File: config.mk
export PLATFORM = asap7
export DESIGN_NAME = melody_sequencer_flat
export DESIGN_NICKNAME = d
export VERILOG_FILES = /design/src/rtl/melody_pkg.sv /design/src/rtl/melody_sequencer_if.sv /design/src/rtl/melody_score_rom.sv /design/src/rtl/melody_sequencer.sv /design/src/flat_wrapper.sv
export SDC_FILE = /design/constraint.sdc
export NUM_CORES = 1
export LEC_CHECK = 0
export BUFFER_PORTS_ARGS = -buffer_cell BUFx2_ASAP7_75t_R
export CORE_UTILIZATION = 52
export CORNER = TC
export DETAILED_ROUTE_END_ITERATION = 12
export GPL_TIMING_DRIVEN = 1
export HOLD_SLACK_MARGIN = 8.0
export PLACE_DENSITY = 0.75
export SLEW_MARGIN = 25
export SYNTH_ARGS = -nofsm -noshare
export SYNTH_HDL_FRONTEND = slang
export SYNTH_SLANG_ARGS = --single-unit
File: constraint.sdc
# times in ps, capacitances in fF
create_clock -name clock -period 425 [get_ports clock]
set_clock_uncertainty 10 [all_clocks]
set_input_delay 42.5 -clock clock [delete_from_list [all_inputs] [get_ports clock]]
set_output_delay 42.5 -clock clock [all_outputs]
set_load 2 [all_outputs]
File: src/rtl/melody_pkg.sv
// Shared types and constants for the melody sequencer: score entry layout,
// FSM states and the note-to-frequency_select mapping.
package melody_pkg;

    typedef struct packed {
        logic [5:0] note;
        logic [7:0] duration;
    } score_entry_t;

    localparam logic [5:0]  REST_CODE = 6'd63;
    localparam logic [31:0] SILENCE   = 32'hFFFF_FFFF;

    typedef enum logic [2:0] {IDLE, LOAD, PLAY, GAP, DONE} state_t;

    // Rests and out-of-range notes both map to silence.
    function automatic logic [31:0] note_freq(input logic [5:0] note, input int note_number);
        if (note == REST_CODE || int'(note) >= note_number) return SILENCE;
        return {26'd0, note};
    endfunction

endpackage

File: src/rtl/melody_sequencer_if.sv
// Control/status bundle between a player controller and the melody sequencer.
interface melody_sequencer_if #(
    parameter int SONG_LENGTH = 64
);
    localparam int PW = (SONG_LENGTH > 1) ? $clog2(SONG_LENGTH) : 1;

    logic          start;
    logic          stop;
    logic          pause;
    logic          loop_enable;
    logic [31:0]   frequency_select;
    logic          playing;
    logic [PW-1:0] position;
    logic          done;

    modport master (
        output start, stop, pause, loop_enable,
        input  frequency_select, playing, position, done
    );

    modport slave (
        input  start, stop, pause, loop_enable,
        output frequency_select, playing, position, done
    );

endinterface

File: src/rtl/melody_score_rom.sv
// Combinational score table: position -> {note, duration}. Every table ends
// with a duration==0 entry; unlisted positions also read as end of song.
module melody_score_rom
    import melody_pkg::*;
#(
    parameter int SONG_LENGTH    = 64,
    parameter bit USE_TEST_SCORE = 1'b0,
    localparam int PW = (SONG_LENGTH > 1) ? $clog2(SONG_LENGTH) : 1
) (
    input  logic [PW-1:0] position,
    output score_entry_t  entry
);

    always_comb begin
        entry = '{REST_CODE, 8'd0};
        if (USE_TEST_SCORE) begin
            case (int'(position))
                0:       entry = '{6'd9,     8'd3};
                1:       entry = '{REST_CODE, 8'd2};
                2:       entry = '{6'd0,     8'd1};
                default: entry = '{REST_CODE, 8'd0};
            endcase
        end else begin
            // Twinkle Twinkle in the C4 octave; 4 ticks per quarter, 8 per half.
            case (int'(position))
                0, 1:    entry = '{6'd0, 8'd4};
                2, 3:    entry = '{6'd7, 8'd4};
                4, 5:    entry = '{6'd9, 8'd4};
                6:       entry = '{6'd7, 8'd8};
                7, 8:    entry = '{6'd5, 8'd4};
                9, 10:   entry = '{6'd4, 8'd4};
                11, 12:  entry = '{6'd2, 8'd4};
                13:      entry = '{6'd0, 8'd8};
                default: entry = '{REST_CODE, 8'd0};
            endcase
        end
    end

endmodule

File: src/rtl/melody_sequencer.sv
// Steps through the score table at a fixed tempo and drives the note index
// (or all-ones for silence) to the downstream square-wave generator.
module melody_sequencer
    import melody_pkg::*;
#(
    parameter int CLOCK_FREQUENCY = 100_000_000,
    parameter int TICK_HZ         = 16,
    parameter int SONG_LENGTH     = 64,
    parameter int NOTE_NUMBER     = 36,
    parameter bit USE_TEST_SCORE  = 1'b0
) (
    input logic               clock,
    input logic               reset,
    melody_sequencer_if.slave bus
);

    localparam int CPT = CLOCK_FREQUENCY / TICK_HZ;
    localparam int CW  = (CPT > 1) ? $clog2(CPT) : 1;
    localparam int PW  = (SONG_LENGTH > 1) ? $clog2(SONG_LENGTH) : 1;
    localparam logic [CW-1:0] CNT_MAX  = CW'(CPT - 1);
    localparam logic [PW-1:0] POS_LAST = PW'(SONG_LENGTH - 1);

    state_t        state, state_nxt;
    logic [CW-1:0] cnt, cnt_nxt;
    logic [7:0]    remaining, rem_nxt;
    logic [PW-1:0] pos, pos_nxt;
    logic [31:0]   freq, freq_nxt;
    logic          done_q, done_nxt;
    logic          counting, tick, song_end;
    logic [31:0]   entry_freq;
    score_entry_t  entry;

    melody_score_rom #(
        .SONG_LENGTH   (SONG_LENGTH),
        .USE_TEST_SCORE(USE_TEST_SCORE)
    ) u_rom (
        .position(pos),
        .entry   (entry)
    );

    // Position is frozen through PLAY/GAP, so the table output stays valid
    // as the held note and restores it after a pause.
    assign entry_freq = note_freq(entry.note, NOTE_NUMBER);
    assign counting   = (state == PLAY || state == GAP) && !bus.pause;
    assign tick       = counting && (cnt == CNT_MAX);

    always_comb begin
        state_nxt = state;
        cnt_nxt   = cnt;
        rem_nxt   = remaining;
        pos_nxt   = pos;
        freq_nxt  = freq;
        done_nxt  = 1'b0;
        song_end  = 1'b0;
        if (counting) cnt_nxt = tick ? '0 : cnt + 1'b1;
        if (bus.stop) begin
            state_nxt = IDLE;
            pos_nxt   = '0;
            cnt_nxt   = '0;
            rem_nxt   = '0;
            freq_nxt  = SILENCE;
        end else if (bus.start) begin
            state_nxt = LOAD;
            pos_nxt   = '0;
            cnt_nxt   = '0;
            freq_nxt  = SILENCE;
        end else begin
            unique case (state)
                IDLE, DONE: freq_nxt = SILENCE;
                LOAD: begin
                    cnt_nxt = '0;
                    if (entry.duration == 8'd0) begin
                        song_end = 1'b1;
                    end else begin
                        rem_nxt = entry.duration;
                        // The last tick of every duration is the silent gap.
                        if (entry.duration == 8'd1) begin
                            state_nxt = GAP;
                            freq_nxt  = SILENCE;
                        end else begin
                            state_nxt = PLAY;
                            freq_nxt  = entry_freq;
                        end
                    end
                end
                PLAY: begin
                    freq_nxt = bus.pause ? SILENCE : entry_freq;
                    if (tick) begin
                        rem_nxt = remaining - 8'd1;
                        if (remaining == 8'd2) begin
                            state_nxt = GAP;
                            freq_nxt  = SILENCE;
                        end
                    end
                end
                GAP: begin
                    freq_nxt = SILENCE;
                    if (tick) begin
                        rem_nxt = remaining - 8'd1;
                        if (pos == POS_LAST) begin
                            song_end = 1'b1;
                        end else begin
                            pos_nxt   = pos + 1'b1;
                            state_nxt = LOAD;
                        end
                    end
                end
                default: state_nxt = IDLE;
            endcase
            if (song_end) begin
                freq_nxt = SILENCE;
                if (bus.loop_enable) begin
                    pos_nxt   = '0;
                    state_nxt = LOAD;
                end else begin
                    state_nxt = DONE;
                    done_nxt  = 1'b1;
                end
            end
        end
    end

    always_ff @(posedge clock) begin
        if (reset) begin
            state     <= IDLE;
            cnt       <= '0;
            remaining <= '0;
            pos       <= '0;
            freq      <= SILENCE;
            done_q    <= 1'b0;
        end else begin
            state     <= state_nxt;
            cnt       <= cnt_nxt;
            remaining <= rem_nxt;
            pos       <= pos_nxt;
            freq      <= freq_nxt;
            done_q    <= done_nxt;
        end
    end

    assign bus.frequency_select = freq;
    assign bus.playing          = (state == LOAD) || (state == PLAY) || (state == GAP);
    assign bus.position         = pos;
    assign bus.done             = done_q;

endmodule

File: src/flat_wrapper.sv
// flat-port wrapper written by rule: the top's interface ports become plain ports
module melody_sequencer_flat import melody_pkg::*;
#(
    parameter int CLOCK_FREQUENCY = 100_000_000,
    parameter int TICK_HZ         = 16,
    parameter int SONG_LENGTH     = 64,
    parameter int NOTE_NUMBER     = 36,
    parameter bit USE_TEST_SCORE  = 1'b0
)
  (clock, reset, bus_start, bus_stop, bus_pause, bus_loop_enable, bus_frequency_select, bus_playing, bus_position, bus_done);
  melody_sequencer_if #(.SONG_LENGTH(SONG_LENGTH)) bus_i ();
  input logic clock;
  input logic reset;
  input wire logic [$bits(bus_i.start)-1:0] bus_start;
  input wire logic [$bits(bus_i.stop)-1:0] bus_stop;
  input wire logic [$bits(bus_i.pause)-1:0] bus_pause;
  input wire logic [$bits(bus_i.loop_enable)-1:0] bus_loop_enable;
  output wire logic [$bits(bus_i.frequency_select)-1:0] bus_frequency_select;
  output wire logic [$bits(bus_i.playing)-1:0] bus_playing;
  output wire logic [$bits(bus_i.position)-1:0] bus_position;
  output wire logic [$bits(bus_i.done)-1:0] bus_done;
  assign bus_i.start = bus_start;
  assign bus_i.stop = bus_stop;
  assign bus_i.pause = bus_pause;
  assign bus_i.loop_enable = bus_loop_enable;
  assign bus_frequency_select = bus_i.frequency_select;
  assign bus_playing = bus_i.playing;
  assign bus_position = bus_i.position;
  assign bus_done = bus_i.done;
  melody_sequencer #(.CLOCK_FREQUENCY(CLOCK_FREQUENCY), .TICK_HZ(TICK_HZ), .SONG_LENGTH(SONG_LENGTH), .NOTE_NUMBER(NOTE_NUMBER), .USE_TEST_SCORE(USE_TEST_SCORE)) u_core (.clock(clock), .reset(reset), .bus(bus_i));
endmodule
# Word level (Yosys, flattened, before mapping)
# Memory sizes are Yosys's and may differ from the RTL's. A register that Yosys moved wholly into a read port is not among the register bits.
# Cells that the tools add are included.
# totals
register_bits	73
mem_bits_ro	128
in_bits	6
output_inout_bits	40
elab_cells	98
memories	1
# op_classes
add_sub_neg	3
magnitude_cmp	1
eq_ne	23
n_mux	37
bitwise	2
n_reduce_logical	24
# memory_table
name	words	word_bits	rd	rd_clocked_by_memory_dff	wr	line_no	source
(name not given)	16	8	1	1	0	melody_score_rom.sv:25	case (int'(position))
# op_table
op	count
32-bit two-way mux	7
32-bit one-hot mux with 3 select lines	1
6-bit two-way mux	5
23-bit by 1-bit adder with 23-bit output (second input constant)	1
23-bit equality test (second input constant)	1
23-bit two-way mux	1
3-bit two-way mux	7
8-bit two-way mux	2
8-bit one-hot mux with 2 select lines	1
14-bit two-way mux	1
6-bit equality test (second input constant)	2
3-bit by 2-bit inequality test with 1-bit output (second input constant)	4
4-bit by 3-bit inequality test with 1-bit output (second input constant)	3
3-bit one-hot mux with 4 select lines	1
6-bit AND reduction	2
4-bit OR reduction	3
1-bit two-way mux	9
8-bit by 1-bit equality test with 1-bit output (second input constant)	1
8-bit by 2-bit equality test with 1-bit output (second input constant)	1
8-bit zero test	1
4-bit inequality test (second input constant)	2
8-bit by 1-bit subtractor with 8-bit output (second input constant)	1
6-bit by 1-bit adder with 6-bit output (second input constant)	1
3-bit by 2-bit equality test with 1-bit output (second input constant)	2
20 further kinds	30

# Longest topological paths before layout
# Gate-level depths: netlist of the first run.
# logic_depth
word_depth	10
mapped_depth	9
mapped_depth_nobuf	7

# By module
# From an unflattened synthesis of the first run, not the netlist that was laid out.
# hier_totals
hier_cells	382
hier_area_um2	44.848
# modules_own_cells
mod	instances	cells_per_inst	area_each_um2	seq_area_each_um2
melody_sequencer	1	345	41.407	13.997
melody_score_rom	1	37	3.441	0.000

# Worst setup path before layout of the first run
# Ideal clock, no wire load.
# synth_timing
kind	register to register
from	register u_core.cnt[1]
to	register u_core.cnt[20]
setup_time_ps	15.1
arrival_time_ps	364.1
t_required_ps	399.9
slack_ps	35.8
stages_incl_launch_ff	8
path_buffers	0
synth_period_minus_slack_ps	389.2
path_cell_list	DFFHQNx1 > OR4x1 > OR5x1 > OR4x1 > OR4x1 > OR3x1 > XOR2x2 > AND2x4
# synth_via
elab_chain_len	3
elab_cells_between_ends	4
classes_between	add/sub: 1; eq/ne: 1; mux: 1; reduce/logical: 1
# synth_rtl
element	line_no	source
start, declared	melody_sequencer.sv:24	logic [CW-1:0] cnt, cnt_nxt;
start signal, assigned	melody_sequencer.sv:133	cnt <= cnt_nxt;
parallel branches: the longest is 2 deep, another holds 23-bit by 1-bit adder with 23-bit output	--	
23-bit two-way mux *	melody_sequencer.sv:55	if (counting) cnt_nxt = tick ? '0 : cnt + 1'b1;
# Every way passes the cells marked *.
# A chain may end at the register's enable or synchronous reset.

# Worst setup path after layout of the first run
# layout_timing
from	register u_core.cnt[5]
to	register u_core.cnt[20]
# Same word-level chain as after synthesis.

==> results.py, run 1 <==
metrics = {
    "sta": {
        "tightest_slew_ps": 150,
        "setup_viol": 0,
        "finalHoldViolations": 0,
        "fmax_mhz": 2540,
        "maxSlewHeadroom_pct": 53.2,
        "min_period_ps": 394,
        "fin_tns_setup_ps": 0,
        "post-route-period-util_pct": 92.6,
        "fin_ws_ps": 31.3,
        "rsz0062_at_grt": "false",
        "finalMaxSlewViolations": 0,
    },
    "route": {
        "routed_via_density": 6.46,
        "num_vias": 2879,
        "drc": 0,
        "dr.pass1.iters": 4,
        "wl_per_cell_um": 1.59,
        "drtAntennaViolNets": 0,
        "wl_m2_um": 293,
        "m4_length_um": 40,
        "drt_iter0_markers": 39,
        "wl_m3_um": 355,
        "routed_wl_um": 711,
    },
    "floorplanning": {
        "core-area_um2": 80.4,
        "initial_core_util_pct": 53.5,
        "dieArea_um2": 123,
        "io-pin-count": 46,
        "placement_rows": 33,
        "dieHeight_um": 11.1,
        "fp.dieW_um": 11.1,
    },
    "clock_tree": {
        "cts_tree": "built",
        "cts_setup_buffers": 0,
        "clkTransAtPathRegs_ps": 50,
        "clock-sinks": 53,
        "cts_buffers": 5,
        "clockBufferDepth": 2,
        "clk_latency_ps": 60,
        "cts-root-buf": "BUFx2",
        "cts_max_level": 2,
        "cts_resized": 0,
    },
    "synthesis": {
        "synth_top_area_cell": "DFFHQNx1",
        "syn_area_per_cell_um2": 0.123,
        "synthAdderAreaFrac_pct": 0,
        "synth-simple-area-share_pct": 34.3,
        "ys_seq_area_share_pct": 35.9,
        "ys_ff_latch": 53,
        "yosysUniqueCellTypes": 29,
        "synth_comb_area_leader": "simple AND/OR/NAND/NOR gates",
        "synth_top_area_share_pct": 35.9,
        "synthCells": 349,
        "synth_area_leaders": "DFFHQNx1, AND3x1, BUFx2",
        "ys.warnings.count": 1,
        "synth-xor-area-share_pct": 5.22,
        "synth_nets": 355,
        "synth_compound_area_share_pct": 15.3,
        "syn_area_um2": 43.0,
    },
    "run_status": {
        "run_status": "completed",
    },
    "worst_setup_path": {
        "cp_data_required_time_ps": 463,
        "critPathBufInv": 0,
        "cp_top_family": "simple AND/OR/NAND/NOR gates",
        "critPathMaxStageDelay_ps": 76,
        "arrival_ps": 432,
        "path_max_fanout": 6,
        "critPathCaptureType": "flip-flop",
        "crit_slowest_cell": "DFFHQNx1",
        "crit_top_cell": "OR4x1",
        "critical_path.cell_chain": "OR4x1 > OR5x1 > OR4x1 > OR4x1 > OR3x1 > XOR2x2 > AND2x4",
        "path_class": "flip-flop to flip-flop",
        "cp-start-kind": "flip-flop",
    },
    "min_path": {
        "hold_class": "input pin to flip-flop",
    },
    "global_route": {
        "track_usage_pct": 7.08,
        "grt_first_pass_wirelength_um": 1160,
        "overflow": 0,
        "grt_pass1_vias": 2711,
        "grt_max_degree": 29,
    },
    "pwr": {
        "power_density_mw_per_mm2": 5180,
        "peakVddDrop_v": 0.00205,
        "p_leak_nw": 47.5,
    },
    "place": {
        "place_hpwl_um": 559,
        "port_buffers": 45,
        "gp_congestion": 0.547,
        "post-place-ws_ps": 31.7,
        "placedInstanceArea_um2": 46.3,
        "placed_cells": 433,
    },
    "flow_run": {
        "max_cap_violations": 0,
    },
    "cells_and_area": {
        "final_layout_size_suffix_gt1_share_pct": 36.6,
        "fin_util_pct": 59.2,
        "syn_to_final_growth_pct": 10.7,
        "finish.instance_area_um2": 47.6,
        "fin_nets": 385,
        "diodes": 0,
        "stdcell_count": 446,
        "fillers": 435,
    },
}
final cells by class:
class	count	area, um2	area share, %
Multi-Input combinational cell	232	23.6	49.6
Sequential cell	53	15.5	32.5
Timing Repair Buffer	59	4.43	9.31
Tap cell	66	1.92	4.04
Inverter	28	1.22	2.57
Clock buffer	6	0.802	1.68
Clock inverter	2	0.175	0.368
logic make-up (layout without fill, tap and decap cells):
family / Yosys count / after routing
buffers and inverters: 64 / 95
XOR/XNOR: 14 / 14
AO/OA/AOI/OAI: 59 / 59
flip-flops: 53 / 53
AND/OR/NAND/NOR: 159 / 159
cell usage in the layout, fill, tap and decap left out:
master and instances:
BUFx2 55, DFFHQNx1 53, AND3x1 29, INVx1 28
AND2x2 26, NOR2x1 22, NAND2x1 21, OR3x1 20
AO21x1 17, OA21x2 12, OR4x1 11, OAI21x1 11
OR2x2 9, XOR2x2 9, BUFx3 9, AND4x1 8
AOI21x1 7, AND5x1 6, OA211x2 6, XNOR2x2 5
NOR3x1 2, OR5x1 2, OA31x2 2, AO32x1 2
AND2x4 2, NAND3x1 1, AO31x2 1, AOI211x1 1
INVx5 1, INVx3 1, BUFx24 1
where the power goes:
group / internal (mW) / switching, mW
logic: 0.00561 / 0.00620
clock network: 0.0380 / 0.0493
registers: 0.147 / 0.000583
total: 0.190 / 0.0561
path summary, 6_finish.rpt:
path / from / to / slack (ps) / cells after the start
setup / recovery: u_core.cnt[5]$_SDFFE_PP0P_ / u_core.cnt[20]$_SDFFE_PP0P_ / 31 / 7
hold reg to reg: u_core.bus.frequency_select[30]$_SDFFE_PP1P_ / u_core.bus.frequency_select[30]$_SDFFE_PP1P_ / 43 / 1
setup reg to reg: u_core.cnt[5]$_SDFFE_PP0P_ / u_core.cnt[20]$_SDFFE_PP0P_ / 31 / 7
hold / removal: bus_start / u_core.state[0]$_SDFFE_PP0P_ / 16 / 3
worst min-delay path: stages:
cell and delay [ps]:
BUFx2 15, BUFx2 19, OA211x2 30
what timing repair did:
item / 4_1_cts / 5_1_grt
hold endpoints to repair: 10 / 0
hold buffers: 5 / 0
setup endpoints to repair: 0 / 0
per-stage QoR:
| step | hold slack [ps] | total power, mW |
|---|---|---|
| finish | 16.0 | 0.246 |
| global route | 13.0 | 0.253 |
| CTS | 13.9 | 0.248 |
| detailed placement | 43.9 | 0.165 |
| global placement | 42.4 | 0.165 |
| floorplan | 40.7 | 0.163 |
layer usage:
layer  GRT usage, %  share of wire [%]  up-vias
M1                -                  -     1229
M2             15.9                 41     1469
M3             14.8                 50      140
M4             1.61                5.6       41
M5             1.95                3.0        0
M6                0                  0        0
M7                0                  0        -
cells in the mapped netlist:
| cell | count |
|---|---|
| BUFx6f | 1 |
| BUFx2 | 33 |
| AOI211x1 | 1 |
| NOR3x1 | 2 |
| AO32x1 | 2 |
| OR5x1 | 2 |
| AND3x1 | 29 |
| OA211x2 | 6 |
| AO21x1 | 17 |
| BUFx3 | 2 |
| AND4x1 | 8 |
| OA31x2 | 2 |
| NOR2x1 | 22 |
| AND2x4 | 2 |
| OR4x1 | 11 |
| OR2x2 | 9 |
| INVx1 | 28 |
| OA21x2 | 12 |
| NAND2x1 | 21 |
| OAI21x1 | 11 |
| XNOR2x2 | 5 |
| AND2x2 | 26 |
| XOR2x2 | 9 |
| AOI21x1 | 7 |
| OR3x1 | 20 |
| NAND3x1 | 1 |
| AND5x1 | 6 |
| DFFHQNx1 | 53 |
| AO31x2 | 1 |
Power figures use the tool's default switching activity.
==> run 2, diff against run 1 <==
- CORE_UTILIZATION: 52 -> 35
- PLACE_DENSITY: 0.75 -> unset
==> results.py, run 2 (synthesis gave the netlist of run 1 again) <==
metrics = {
    "run_status": {
        "run_status": "completed",
    },
    "floorplanning": {
        "fp.dieW_um": 13.1,
        "io-pin-count": 46,
        "placement_rows": 40,
        "dieArea_um2": 171,
        "dieHeight_um": 13.1,
        "initial_core_util_pct": 36.1,
        "core-area_um2": 119,
    },
    "worst_setup_path": {
        "worst-r2r-cell-count": 7,
        "cp_data_required_time_ps": 463,
        "reg2reg_slack_ps": 23,
        "cp-start-kind": "flip-flop",
        "arrival_ps": 440,
        "r2r_end": "u_core.cnt[20]$_SDFFE_PP0P_",
        "path_class": "flip-flop to flip-flop",
        "path_max_fanout": 6,
        "critPathCaptureType": "flip-flop",
        "reg2reg_from": "u_core.cnt[3]$_SDFFE_PP0P_",
    },
    "route": {
        "dr.pass1.iters": 3,
        "routed_via_density": 6.35,
        "drtAntennaViolNets": 0,
        "drt_iter0_markers": 40,
        "drc": 0,
        "routed_wl_um": 749,
        "num_vias": 2922,
        "wl_per_cell_um": 1.63,
    },
    "clock_tree": {
        "cts_tree": "built",
        "cts-root-buf": "BUFx4",
        "clock-sinks": 53,
        "clkTransAtPathRegs_ps": 30,
        "cts_resized": 0,
        "cts_max_level": 2,
        "clockBufferDepth": 2,
        "cts_setup_buffers": 0,
        "clk_latency_ps": 59,
        "hold_buffers": 3,
        "cts_buffers": 5,
    },
    "sta": {
        "tightest_slew_ps": 150,
        "finalMaxSlewViolations": 0,
        "fin_tns_setup_ps": 0,
        "post-route-period-util_pct": 94.5,
        "min_period_ps": 402,
        "fmax_mhz": 2490,
        "setup_viol": 0,
        "rsz0062_at_grt": "false",
        "fin_hold_ws_ps": 9.22,
        "finalHoldViolations": 0,
        "maxSlewHeadroom_pct": 53.0,
        "fin_ws_ps": 23.2,
    },
    "pwr": {
        "internal-power_uw": 202,
        "p_leak_nw": 48.1,
        "power.share.combinational_pct": 4.5,
        "clockPowerShare_pct": 38.0,
        "power_density_mw_per_mm2": 5320,
        "power_uw": 257,
        "power.switching_fraction_pct": 21.1,
        "seq_power_share_pct": 57.5,
        "power_switching_uw": 54.1,
        "peakVddDrop_v": 0.00343,
    },
    "cells_and_area": {
        "fin_nets": 385,
        "final_layout_size_suffix_gt1_share_pct": 36.6,
        "diodes": 0,
        "final_cell_mix": "DFFHQNx1, BUFx2, AND3x1",
        "multi_input_area_um2": 23.6,
        "syn_to_final_growth_pct": 12.1,
        "fillers": 568,
        "final_common_cell": "DFFHQNx1",
        "finish.instance_area_um2": 48.2,
        "regArea_um2": 15.5,
    },
    "place": {
        "port_buffers": 45,
        "post-place-ws_ps": 26.6,
        "place_hpwl_um": 593,
        "gp_congestion": 0.542,
        "placedInstanceArea_um2": 46.8,
    },
    "min_path": {
        "hp-start": "bus_loop_enable",
        "min_to": "u_core.bus.done$_SDFF_PP0_",
        "hold_depth": 3,
        "hold_class": "input pin to flip-flop",
    },
    "flow_run": {
        "max_cap_violations": 0,
    },
    "global_route": {
        "overflow": 0,
        "track_usage_pct": 5.40,
        "grt_first_pass_wirelength_um": 1220,
        "grt_pass1_vias": 2688,
        "grt_max_degree": 29,
    },
}
run 2: cell count changes in the layout (fill, tap and decap cells not counted):
cell    change
BUFx2       -7
BUFx4       +5
BUFx3       +2
BUFx4f      +1
INVx5       -1
run 2: cell type report:
| class | instances | share of cell area (%) |
|---|---|---|
| Clock inverter | 1 | 0.151 |
| Clock buffer | 7 | 2.21 |
| Multi-Input combinational cell | 232 | 48.9 |
| Sequential cell | 53 | 32.1 |
| Tap cell | 80 | 4.84 |
| Inverter | 28 | 2.54 |
| Timing Repair Buffer | 59 | 9.26 |
run 2: metrics by stage:
step	cells	utilization (%)
floorplan	349	-
global placement	449	39.4
detailed placement	449	39.4
CTS	460	40.5
global route	460	40.5
finish	460	40.5
run 2: worst max-delay path, cell delays in order, from the launching register on:
cell      delay [ps]
DFFHQNx1          67
OR4x1             47
OR5x1             55
OR4x1             55
OR4x1             61
OR3x1             40
XOR2x2            36
AND2x4            18
run 2: worst max-delay path by stage:
stage                                           from                           to
after floorplan           u_core.cnt[1]$_SDFFE_PP0P_  u_core.cnt[20]$_SDFFE_PP0P_
after global placement    u_core.cnt[0]$_SDFFE_PP0P_  u_core.cnt[20]$_SDFFE_PP0P_
after detailed placement  u_core.cnt[3]$_SDFFE_PP0P_  u_core.cnt[20]$_SDFFE_PP0P_
after CTS                 u_core.cnt[3]$_SDFFE_PP0P_  u_core.cnt[20]$_SDFFE_PP0P_
after global routing      u_core.cnt[0]$_SDFFE_PP0P_  u_core.cnt[22]$_SDFFE_PP0P_
final                     u_core.cnt[3]$_SDFFE_PP0P_  u_core.cnt[20]$_SDFFE_PP0P_
run 2: metal layers:
layer / global-route usage [%] / routed length (um) / vias to the layer above / share of wire, %
M7: 0 / 0 / - / 0
M6: 0 / 0 / 0 / 0
M5: 0.978 / 14 / 0 / 1.9
M4: 2.20 / 80 / 15 / 11
M3: 9.92 / 323 / 140 / 43
M2: 13.4 / 330 / 1538 / 44
M1: - / - / 1229 / -
run 2: power by group through the flow:
stage	clock network [mW]	registers [mW]	logic (mW)
after floorplan	0	0.154	0.00886
after detailed placement	0	0.154	0.0112
after CTS	0.0995	0.148	0.0117
final	0.0974	0.148	0.0116
after global routing	0.103	0.148	0.0122
after global placement	0	0.154	0.0112
